==> src/rtl/ysyx_22040895_ifu.sv <==
// Instruction fetch unit: single-outstanding imem fetch into a one-entry
// valid/ready output register, with PC-stage back-pressure and branch flush.
module ysyx_22040895_ifu #(
   parameter int ADDR_W = 64,
   parameter int INST_W = 32
) (
   input  logic              clk,
   input  logic              rst,
   input  logic              ce_i_ifu,
   input  logic [ADDR_W-1:0] pc_i_ifu,
   input  logic              flush_i_ifu,
   output logic              stall_o_ifu,
   output logic              imem_req_o_ifu,
   output logic [ADDR_W-1:0] imem_addr_o_ifu,
   input  logic              imem_gnt_i_ifu,
   input  logic              imem_rvalid_i_ifu,
   input  logic [INST_W-1:0] imem_rdata_i_ifu,
   output logic              valid_o_ifu,
   input  logic              ready_i_ifu,
   output logic [INST_W-1:0] inst_o_ifu,
   output logic [ADDR_W-1:0] instpc_o_ifu,
   output logic              misalign_o_ifu
);
   typedef enum logic [1:0] {IDLE, REQ, WAIT, DROP} state_t;

   state_t            state;
   logic [ADDR_W-1:0] addr;
   logic              req_q;
   logic              valid_q;
   logic              consume;
   logic              free;
   logic              capture;
   logic              aligned;
   logic              load_mem;
   logic              load_mis;

   // A flushed entry is hidden immediately even though valid_q clears a cycle later.
   assign valid_o_ifu     = valid_q && !flush_i_ifu;
   assign consume         = valid_o_ifu && ready_i_ifu;
   assign free            = !valid_q || consume;
   assign capture         = (state == IDLE) && ce_i_ifu && free && !flush_i_ifu;
   assign aligned         = (pc_i_ifu[1:0] == 2'b00);
   assign load_mis        = capture && !aligned;
   assign load_mem        = (state == WAIT) && imem_rvalid_i_ifu && !flush_i_ifu;
   assign stall_o_ifu     = !capture;
   assign imem_req_o_ifu  = req_q;
   assign imem_addr_o_ifu = addr;

   always_ff @(posedge clk or negedge rst) begin
      if (!rst) begin
         state <= IDLE;
         addr  <= '0;
         req_q <= 1'b0;
      end else begin
         case (state)
            IDLE: begin
               if (capture && aligned) begin
                  addr  <= pc_i_ifu;
                  req_q <= 1'b1;
                  state <= REQ;
               end
            end
            REQ: begin
               if (imem_gnt_i_ifu) begin
                  req_q <= 1'b0;
                  state <= flush_i_ifu ? DROP : WAIT;
               end else if (flush_i_ifu) begin
                  req_q <= 1'b0;
                  state <= IDLE;
               end
            end
            WAIT: begin
               // A granted request still owes us a response; DROP swallows it.
               if (flush_i_ifu) begin
                  state <= imem_rvalid_i_ifu ? IDLE : DROP;
               end else if (imem_rvalid_i_ifu) begin
                  state <= IDLE;
               end
            end
            DROP: begin
               if (imem_rvalid_i_ifu) begin
                  state <= IDLE;
               end
            end
            default: begin
               state <= IDLE;
               req_q <= 1'b0;
            end
         endcase
      end
   end

   always_ff @(posedge clk or negedge rst) begin
      if (!rst) begin
         valid_q        <= 1'b0;
         inst_o_ifu     <= '0;
         instpc_o_ifu   <= '0;
         misalign_o_ifu <= 1'b0;
      end else if (load_mem) begin
         valid_q        <= 1'b1;
         inst_o_ifu     <= imem_rdata_i_ifu;
         instpc_o_ifu   <= addr;
         misalign_o_ifu <= 1'b0;
      end else if (load_mis) begin
         valid_q        <= 1'b1;
         inst_o_ifu     <= '0;
         instpc_o_ifu   <= pc_i_ifu;
         misalign_o_ifu <= 1'b1;
      end else if (consume || flush_i_ifu) begin
         valid_q <= 1'b0;
      end
   end
endmodule

==> config.mk <==
export PLATFORM = ihp-sg13g2
export DESIGN_NAME = ysyx_22040895_ifu
export DESIGN_NICKNAME = d
export VERILOG_FILES = /design/src/rtl/ysyx_22040895_ifu.sv
export SDC_FILE = /design/constraint.sdc
export NUM_CORES = 1
export LEC_CHECK = 0
export ABC_AREA = 1
export BUFFER_PORTS_ARGS = -buffer_cell sg13g2_buf_1
export CORE_UTILIZATION = 36
export DETAILED_ROUTE_END_ITERATION = 8
export PLACE_DENSITY = 0.66
export SYNTH_ARGS = -nofsm -noshare
export SYNTH_HDL_FRONTEND = slang
export SYNTH_SLANG_ARGS = --single-unit
export TNS_END_PERCENT = 5
==> constraint.sdc <==
create_clock -name clk -period 1.4 [get_ports clk]
set_clock_uncertainty 0.05 [all_clocks]
set_input_delay 0.28 -clock clk [delete_from_list [all_inputs] [get_ports clk]]
set_output_delay 0.28 -clock clk [all_outputs]
set_load 0.005 [all_outputs]
# After elaboration in Yosys (flattened, before gate mapping)

Index checks and enable logic that the tools add are counted.

Logic and storage cells: 56
Input port bits: 103
Output and inout bits: 164
Bits in registers: 165

Reduce and logical (&&, ||, !) cells: 23
Muxes and demuxes: 21
Equality and inequality tests: 5

Operators by type and width:

| kind                                                 | count |
|---|---|
| two-way mux 64 bit                                   | 2 |
| two-way mux 32 bit                                   | 2 |
| two-way mux 2 bit                                    | 6 |
| logical AND 1 bit                                    | 9 |
| two-way mux 1 bit                                    | 9 |
| one-hot mux 2 bit (4 select lines)                   | 1 |
| equality test 2 bit (second input constant)          | 2 |
| logical NOT 1 bit                                    | 4 |
| logical NOT 2 bit                                    | 2 |
| AND reduction 2 bit                                  | 2 |
| nonzero test 2 bit                                   | 2 |
| != test 3 bit (second input constant)                | 1 |
| AND reduction 3 bit                                  | 1 |
| nonzero test 3 bit                                   | 1 |
| equality test 2 x 1 -> 1 bit (second input constant) | 1 |
| logical OR 1 bit                                     | 2 |
| != test 2 x 1 -> 1 bit (second input constant)       | 1 |
| one-hot mux 1 bit (2 select lines)                   | 1 |

# Longest topological paths before layout

Gate-level depths: netlist of run 1.

Depth in word-level cells: 9
Gate-level depth with buffers: 10
Gate-level depth less buffers: 8

# Worst setup path after synthesis of run 1

OpenSTA, ideal clock, no wires.

Path type: input to register
From: in ce_i_ifu
To: reg instpc_o_ifu[63]
Required time: 1.227 ns
Stages: 10
Path buffers: 3
Arrival: 0.904 ns
Setup time: 0.123 ns
Slack: 0.323 ns
Path through: inv_1 nor2_2 nand2_2 nor2b_2 nand2_2 nand2_2 buf_16 buf_16 buf_16 a21oi_1

Word-level cells in the longest chain between the ends: 5

RTL lines:

| what                                | line | source |
|---|---|---|
| from (decl)                         | 9    | `input logic ce_i_ifu,` |
| logical AND 1 bit (3 in series)     | 41   | `assign capture = (state == IDLE) && ce_i_ifu && free && !flush_i_ifu;` |
| logical AND 1 bit                   | 43   | `assign load_mis = capture && !aligned;` |
| nonzero test 2 bit (no source line) | -    |  |
| to (signal assigned)                | 102  | `instpc_o_ifu <= addr;` |
| to (signal assigned)                | 107  | `instpc_o_ifu <= pc_i_ifu;` |
| to (decl)                           | 21   | `output logic [ADDR_W-1:0] instpc_o_ifu,` |

Every way passes these cells.
A chain may end at the register's enable or synchronous reset.

# Worst setup path after layout of run 1

From: reg state[1]
To: out stall_o_ifu

Word-level cells in the longest chain between the ends: 5

RTL lines:

| what                            | line | source |
|---|---|---|
| from (decl)                     | 26   | `state_t state;` |
| from (signal assigned)          | 66   | `state <= flush_i_ifu ? DROP : WAIT;` |
| from (signal assigned)          | 75   | `state <= imem_rvalid_i_ifu ? IDLE : DROP;` |
| logical NOT 2 bit               | 41   |  |
| logical AND 1 bit (3 in series) | 41   |  |
| logical NOT 1 bit               | 45   | `assign stall_o_ifu = !capture;` |
| to (decl)                       | 12   | `output logic stall_o_ifu,` |

Every way passes these cells.

==> results of run 1 <==
cell families after synthesis:
logic type | Yosys count | share of synthesized area, %
buffers and inverters | 155 | 12.2
AO/OA/AOI/OAI | 227 | 15.6
AND/OR/NAND/NOR | 248 | 13.4
flip-flops | 165 | 58.8
metal layers:
metal / global-route usage (%) / part of all wire, %
Metal4: 0.0978 / 2.2
Metal5: 0 / 0
Metal3: 12.8 / 47
Metal2: 18.0 / 51
placed cells by master (no fill, tap or decap):
| cell | n |
|---|---|
| nor2b_2 | 1 |
| buf_16 | 16 |
| nor2b_1 | 2 |
| dfrbpq_1 | 165 |
| a21oi_2 | 15 |
| nand2_1 | 116 |
| or2_1 | 1 |
| buf_4 | 14 |
| buf_8 | 59 |
| o21ai_1 | 114 |
| dlygate4sd3_1 | 16 |
| nand2_2 | 5 |
| a21oi_1 | 98 |
| buf_1 | 327 |
| nand2b_1 | 2 |
| nand3_1 | 2 |
| inv_1 | 109 |
| nor2_2 | 2 |
| nor2_1 | 116 |
| inv_2 | 1 |
| buf_2 | 25 |
| nor3_1 | 1 |
sequential cells by signal, summed over array words and instances, names as in the netlist:
| name | flops |
|---|---|
| instpc_o_ifu | 64 |
| valid_q | 1 |
| state | 2 |
| misalign_o_ifu | 1 |
| inst_o_ifu | 32 |
| imem_req_o_ifu | 1 |
| imem_addr_o_ifu | 64 |
through the flow:
step,area (sq um),util (%),hold slack [ns]
after floorplan,13700,-,0.221
after global routing,17900,47.5,0.000409
after global placement,16100,42.7,0.226
final,17900,47.5,0.0307
after detailed placement,16100,42.7,0.227
after CTS,17800,47.5,0.00213
worst paths after layout:
check,startpoint,endpoint
max,state[1],stall_o_ifu
min,imem_rdata_i_ifu[27],inst_o_ifu[27]
min reg2reg,imem_req_o_ifu,imem_req_o_ifu
max reg2reg,state[1],imem_addr_o_ifu[53]
max in group asynchronous,rst,instpc_o_ifu[54]
min in group asynchronous,rst,imem_addr_o_ifu[31]
report_power, final:
part | internal (W) | switching, W
clock | 0.00340 | 0.00159
combinational | 0.00180 | 0.00202
sequential | 0.00941 | 0.000823
area by class of cell:
cell class / count / area share, %
sequential: 165 / 45.3
multi-input combinational: 475 / 22.3
timing repair buffer: 408 / 20.6
clock buffer: 49 / 8.43
inverter: 105 / 3.21
clock inverter: 5 / 0.152
tightest hold or removal path: stages:
cell	delay (ns)
buf_1	0.06
nand2_1	0.04
o21ai_1	0.04
==> flow_summary.toml, run 1 <==
[grt]
grt_max_degree = 17
grt_pass1_vias = 6886
antenna_found_initial = 0
grt_use_total_pct = 7.60
grt_pass1_wl_microns = 47100
overflow = 0

[logic_synthesis]
ys.flop_type = "dfrbpq_1"
yosysSeqAreaShare_pct = 58.8
yosys-top-cells-count = "165 x dfrbpq_1, 116 x nand2_1, 116 x nor2_1"
ys_ff_latch = 165
synth_warnings = 1
synth_area_leaders = "dfrbpq_1 59%, o21ai_1 7.5%, a21oi_1 6.5%, nand2_1 6.1%, nor2_1 6.1%"
synthesis.nets = 898
yosysTopAreaCell = "dfrbpq_1"
synth_top_area_share_pct = 58.8
syn_area_sq_um = 13700
netlist_instances = 795
synth.most_common_cell = "dfrbpq_1"
avgSynthCellArea_sq_um = 17.3
yosys.cell_types.count = 20

[run_status]
violations = "fanout limit"
status = "complete, but fails checks"

[critical_path]
path_buf_inv = 2
path_max_fanout = 4
reg2regPathDepth = 8
max_stage_delay_ns = 0.20
path_cells = "nor2_2 -> nor2b_2 -> inv_1 -> buf_1"
cpMaxStageDelayCell = "dfrbpq_1"
worst_setup_path_start_kind = "flip-flop"
cp.arrival_ns = 0.94
crit_cells = 4
crit_family = "simple AND/OR/NAND/NOR gates"
end_kind = "output port"
crit_type = "reg -> out"
r2r_slack_ns = 0.20
worstPathRequired_ns = 1.07

[sta]
setup_violations = 0
drv_fanout = 1
clock.fmax_mhz = 790
fin_crit_sh_pct = 90.5
fin_ws_ns = 0.134
hold_viol_final = 0
slew_viol_final = 0
finalSetupTns_ns = 0
worst_slew_pin_slew_ns = 0.239
rsz0062_at_grt = "no"
slew_headroom_pct = 90.4
period_needed_ns = 1.27

[die]
die_w_microns = 230
initial_core_util_pct = 36.6
die_h_microns = 230
core_area_sq_um = 37600
tapCellCount = 0
rows = 51
dieArea_sq_um = 53100
io_pins = 267

[route]
vias_per_cell = 5.39
metal2Wirelength_microns = 15500
route.metal3.wl_microns = 14300
via_count = 6506
drc = 0
drt_first_pass_iters = 4
first_iter_violations = 270
wl_per_cell_microns = 25.2
metal4RoutedLength_microns = 677
postRouteAntennaNets = 0
wirelength_microns = 30400

[cts]
clk_latency_ns = 0.37
cts.clk_slew.worst_paths_ns = 0.03
cts_tree = "done"
htreeDepth = 5
cts_buffer_depth = 3
cts_made_buffers = 49
root_buffer = "buf_8"
post-cts-setup-buffers = 0
postCtsResizedCells = 0
hold_buffers = 15
cts_sinks = 165

[final_layout]
fin_cells = 1207
drive_gt1_share_pct = 11.4
finalNetCount = 1307
fillers = 2187
syn2layout_area_growth_pct = 29.8
multi_input_area_sq_um = 3990
seq_area_sq_um = 8080
antenna_cells = 0

[power_and_ir_drop]
power_leakage_nw = 1360
irDropWorstVdd_mv = 32.1
power_w = 0.0190
power-per-cell-area_nw_per_um2 = 1070

[placed_design]
placed_cells = 1137
dp_slack_ns = 0.000404
hpwl_microns = 24100
io_buffer_count = 266
gp_congestion = 0.553

[run]
maxCapViolations = 0

[min_path]
hp-class = "in -> reg"
hold_depth = 3
No activity file was read; power rests on OpenSTA's default activity.
==> inputs of run 2 (changes only) <==
--- a/config.mk
+++ b/config.mk
@@ -10,6 +10,7 @@
 export CORE_UTILIZATION = 36
 export DETAILED_ROUTE_END_ITERATION = 8
 export PLACE_DENSITY = 0.66
+export SLEW_MARGIN = 25
 export SYNTH_ARGS = -nofsm -noshare
 export SYNTH_HDL_FRONTEND = slang
 export SYNTH_SLANG_ARGS = --single-unit
==> constraint.sdc (replaced) <==
create_clock -name clk -period 1.2 [get_ports clk]
set_clock_uncertainty 0.05 [all_clocks]
set_input_delay 0.24 -clock clk [delete_from_list [all_inputs] [get_ports clk]]
set_output_delay 0.24 -clock clk [all_outputs]
set_load 0.005 [all_outputs]
==> run 2 against run 1 <==
- the run ends with fanout limit, setup timing unresolved
- register-to-register slack got worse by 0.21 ns
- cell area increased by 9.4%
- global-route usage increased by 0.46 points
- die area unchanged
- routed wire length increased by 6.8%
- critical path depth increased by 1
- sequential power increased by 18%
- cell count increased by 7.7%
- critical path type unchanged
- critical endpoint unchanged
==> flow_summary.toml, run 2 (synthesis gave the netlist of run 1 again) <==
[run_status]
status = "complete, but fails checks"
violations = "fanout limit, setup timing"

[final_layout]
finalNetCount = 1400
final_cell_area_sq_um = 19500
drive_gt1_share_pct = 14.0
syn2layout_area_growth_pct = 42.0
fillers = 2069
final_common_cell = "buf_1"
antenna_cells = 0
layout_common_cells = "328 x buf_1, 162 x dfrbpq_1, 116 x nand2_1"

[placed_design]
gp_congestion = 0.552
hpwl_microns = 24400
io_buffer_count = 266
place_area_sq_um = 16500

[route]
route.metal3.wl_microns = 14400
postRouteAntennaNets = 0
metal2Wirelength_microns = 17500
drc = 0
drt_first_pass_iters = 4
via_count = 6915
wl_per_cell_microns = 25.0
wirelength_microns = 32500
metal4RoutedLength_microns = 606
vias_per_cell = 5.32
first_iter_violations = 396

[critical_path]
path_max_fanout = 3
end_kind = "output port"
worstPathRequired_ns = 0.91
reg2reg_from = "state[0]"
reg2reg_to = "imem_addr_o_ifu[8]"
crit_type = "reg -> out"
cp.arrival_ns = 0.95
endpoint = "stall_o_ifu"
reg2regPathDepth = 10
worst_setup_path_start_kind = "flip-flop"
crit_start = "state[0]"
r2r_slack_ns = -0.01

[min_path]
hp-class = "in -> reg"
hold_start = "pc_i_ifu[47]"

[sta]
worst_slew_pin_slew_ns = 0.237
fin_crit_sh_pct = 103
period_needed_ns = 1.24
slew_viol_final = 0
finalSetupTns_ns = -0.0463
fin_ws_ns = -0.0397
rsz0062_at_grt = "yes"
clock.fmax_mhz = 807
slew_headroom_pct = 90.5
drv_fanout = 1
setup_violations = 2
hold_viol_final = 0

[die]
rows = 51
initial_core_util_pct = 36.6
tapCellCount = 0
core_area_sq_um = 37600
io_pins = 267
dieArea_sq_um = 53100
die_h_microns = 230
die_w_microns = 230

[cts]
cts_made_buffers = 49
cts.clk_slew.worst_paths_ns = 0.03
clk_latency_ns = 0.37
root_buffer = "buf_8"
cts_buffer_depth = 3
htreeDepth = 5
cts_sinks = 165
cts_tree = "done"

[grt]
grt_use_total_pct = 8.06
overflow = 0
grt_max_degree = 17
grt_pass1_vias = 7336
antenna_found_initial = 0
grt_pass1_wl_microns = 50400

[run]
maxCapViolations = 0

[power_and_ir_drop]
power-per-cell-area_nw_per_um2 = 1160
power_leakage_nw = 1290
irDropWorstVdd_mv = 22.0
[run 2: changes by cell type in the layout (fill, tap and decap cells not counted), moves of 2 or more]
cell,previous run,this run
buf_2,25,27
buf_4,14,26
buf_8,59,78
dfrbpq_1,165,162
dfrbpq_2,0,3
dlygate4sd3_1,16,74
inv_1,109,107
nor2_1,116,113
nor2_2,2,5
[run 2: through the flow]
stage | worst slack (ns) | hold WS (ns) | power [W] | util [%] | instances
after global placement | -0.0237 | 0.225 | 0.0166 | 44.0 | 1159
after CTS | -0.0595 | 0.0000210 | 0.0228 | 51.3 | 1296
after floorplan | 0.163 | 0.221 | 0.0142 | - | 795
after global routing | -0.106 | 0.00343 | 0.0240 | 52.0 | 1300
final | -0.0397 | 0.0177 | 0.0227 | 52.0 | 1300
after detailed placement | -0.156 | 0.237 | 0.0167 | 44.0 | 1160
[run 2: worst min path at each step]
stage | end | slack [ns] | cells after the start
final | imem_addr_o_ifu[47] | 0.02 | 3
after global routing | imem_addr_o_ifu[48] | 0.003 | 3
after CTS | imem_addr_o_ifu[36] | 0.00002 | 3
after detailed placement | inst_o_ifu[0] | 0.24 | 2
after global placement | imem_addr_o_ifu[1] | 0.22 | 2
after floorplan | imem_addr_o_ifu[0] | 0.22 | 2
[run 2: final cells by class]
cell class,count,area [sq um],area share (%)
flip-flops and latches,165,8090,41.4
inverters,105,581,2.97
clock inverters,5,27.2,0.139
clock buffers,49,1500,7.70
multi-input cells,475,4010,20.5
repair buffers,501,5320,27.2
[run 2: worst max-delay path, cell delays in order (launching register included)]
cell and delay, ns:
dfrbpq_2 0.19, nor2_2 0.07, nor2b_2 0.13, buf_2 0.10, inv_2 0.02, buf_2 0.07
[run 2: metal layers]
metal / up-vias / track usage (%) / share of wire (%)
Metal1: 3665 / - / -
Metal2: 3132 / 19.9 / 54
Metal3: 118 / 13.0 / 44
Metal4: 0 / 0.114 / 1.9
Metal5: - / 0 / 0
[run 2: what timing repair did]
item	CTS	global route
endpoints found under the setup margin	5	108
pin swaps	1	3
setup buffers	12	3
gates resized for setup	3	35
hold buffers	70	4
hold endpoints to repair	71	4
[run 2: power by group]
part	total [W]	switching [W]	internal (W)
registers	0.0120	0.000992	0.0110
logic	0.00493	0.00249	0.00244
clock network	0.00580	0.00184	0.00396
total	0.0227	0.00532	0.0174
==> inputs of run 3 (changes only) <==
--- a/config.mk
+++ b/config.mk
@@ -7,9 +7,11 @@
 export LEC_CHECK = 0
 export ABC_AREA = 1
 export BUFFER_PORTS_ARGS = -buffer_cell sg13g2_buf_1
+export CELL_PAD_IN_SITES_DETAIL_PLACEMENT = 0
+export CELL_PAD_IN_SITES_GLOBAL_PLACEMENT = 1
 export CORE_UTILIZATION = 36
 export DETAILED_ROUTE_END_ITERATION = 8
-export PLACE_DENSITY = 0.66
+export PLACE_DENSITY = 0.74
 export SLEW_MARGIN = 25
 export SYNTH_ARGS = -nofsm -noshare
 export SYNTH_HDL_FRONTEND = slang
==> run 3 against run 2 <==
- the run ends with fanout limit unresolved
- via count down 1.9%
- sequential share of layout area up 0.19 points
- first-iteration DRC count down 11%
- maximum frequency up 3.7%
- die area unchanged
- routed wire length down 1.1%
- hold slack better by 0.0040 ns
- power down 0.70%
- cell area down 0.48%
==> flow_summary.toml, run 3 (synthesis gave the netlist of run 1 again) <==
[die]
rows = 51
tapCellCount = 0
die_w_microns = 230
core_area_sq_um = 37600
dieArea_sq_um = 53100
io_pins = 267
die_h_microns = 230
initial_core_util_pct = 36.6

[final_layout]
final_common_cell = "buf_1"
finalNetCount = 1405
syn2layout_area_growth_pct = 41.3
fin_cells = 1305
drive_gt1_share_pct = 14.6
antenna_cells = 0
layout_common_cells = "316 x buf_1, 163 x dfrbpq_1, 116 x nand2_1"

[route]
via_count = 6782
drc = 0
wirelength_microns = 32200
wl_per_cell_microns = 24.6
first_iter_violations = 352
drt_first_pass_iters = 4
vias_per_cell = 5.20
postRouteAntennaNets = 0

[sta]
drv_fanout = 1
hold_viol_final = 0
clock.fmax_mhz = 836
fin_crit_sh_pct = 99.6
worst_slew_pin_slew_ns = 0.231
slew_viol_final = 0
rsz0062_at_grt = "yes"
period_needed_ns = 1.20
fin_ws_ns = 0.00424
setup_violations = 0
slew_headroom_pct = 90.8

[cts]
cts_tree = "done"
htreeDepth = 5
cts_buffer_depth = 3
cts_made_buffers = 49
root_buffer = "buf_8"
clk_latency_ns = 0.38
cts_sinks = 165
cts.clk_slew.worst_paths_ns = 0.03

[critical_path]
r2r_slack_ns = 0.004
endpoint = "instpc_o_ifu[53]"
reg2reg_to = "instpc_o_ifu[53]"
worstPathRequired_ns = 1.40
end_kind = "flip-flop"
path_max_fanout = 8
cp.arrival_ns = 1.40
reg2regPathDepth = 11
reg2reg_from = "state[0]"
worst_setup_path_start_kind = "flip-flop"
crit_type = "reg -> reg"
crit_start = "state[0]"

[power_and_ir_drop]
pwr-share-seq_pct = 53.0
switching_power_w = 0.00526
power-per-cell-area_nw_per_um2 = 1160
cell_internal_pwr_w = 0.0173
p_sw_share_pct = 23.3
power_w = 0.0226
clock_power_share_pct = 25.6
power_leakage_nw = 1280
combPwrFrac_pct = 21.4
irDropWorstVdd_mv = 17.0

[grt]
grt_use_total_pct = 7.89
grt_pass1_vias = 7169
grt_max_degree = 17
antenna_found_initial = 0
overflow = 0
grt_pass1_wl_microns = 48700

[placed_design]
dp_slack_ns = -0.277
placed_cells = 1157
io_buffer_count = 266
gp_congestion = 0.553
hpwl_microns = 24800

[run_status]
status = "complete, but fails checks"
violations = "fanout limit"

[run]
maxCapViolations = 0

[min_path]
hp-class = "in -> reg"
-- run 3: timing repair --
item	4_1_cts	5_1_grt
endpoints found under the hold margin	67	17
pin swaps	1	3
setup buffers	4	6
gates resized for setup	8	25
endpoints found under the setup margin	22	63
hold buffers	67	17
-- run 3: metal layers --
layer / wire length, microns / track usage [%]
Metal4: 357 / 0
Metal3: 14500 / 13.2
Metal5: 0 / 0
Metal2: 17300 / 19.0
-- run 3: worst min-delay path by stage --
stage	from	to	slack, ns	depth (start not counted)
after global routing	pc_i_ifu[20]	imem_addr_o_ifu[20]	0.0007	3
after global placement	imem_addr_o_ifu[1]	imem_addr_o_ifu[1]	0.23	2
final	pc_i_ifu[20]	imem_addr_o_ifu[20]	0.02	3
after CTS	pc_i_ifu[28]	imem_addr_o_ifu[28]	0.00002	3
after floorplan	imem_addr_o_ifu[0]	imem_addr_o_ifu[0]	0.22	2
after detailed placement	imem_addr_o_ifu[0]	imem_addr_o_ifu[0]	0.23	2
-- run 3: critical path, stage by stage, from the launching register on --
cell      delay (ns)
dfrbpq_2        0.19
nor2_2          0.06
nor2b_2         0.12
buf_2           0.09
nand2_2         0.05
nand2_2         0.04
buf_8           0.09
buf_1           0.09
buf_8           0.10
buf_2           0.10
nor2_1          0.04
a21oi_1         0.06
-- run 3: stage by stage --
stage          hold WS (ns)  cell area (sq um)  utilization, %  setup TNS, ns
2_1_floorplan         0.221              13700               -              0
3_3_place_gp          0.231              16200            43.2          -4.84
3_5_place_dp          0.230              16300            43.3         -11.07
4_1_cts           0.0000170              19000            50.5         -0.173
5_1_grt            0.000720              19400            51.7         -0.557
6_report             0.0217              19400            51.7              0
-- run 3: cell type report --
class,count,area (sq um)
clock buffers,49,1500
fillers,2137,18100
multi-input cells,475,4030
flip-flops and latches,165,8090
repair buffers,506,5210
clock inverters,5,27.2
inverters,105,573
-- run 3: power by group through the flow --
stage | Sequential, W | Clock, W | Combinational (W)
after detailed placement | 0.0120 | 0 | 0.00457
after global routing | 0.0122 | 0.00613 | 0.00544
after CTS | 0.0120 | 0.00587 | 0.00478
final | 0.0119 | 0.00578 | 0.00484
after global placement | 0.0120 | 0 | 0.00447
after floorplan | 0.0119 | 0 | 0.00232
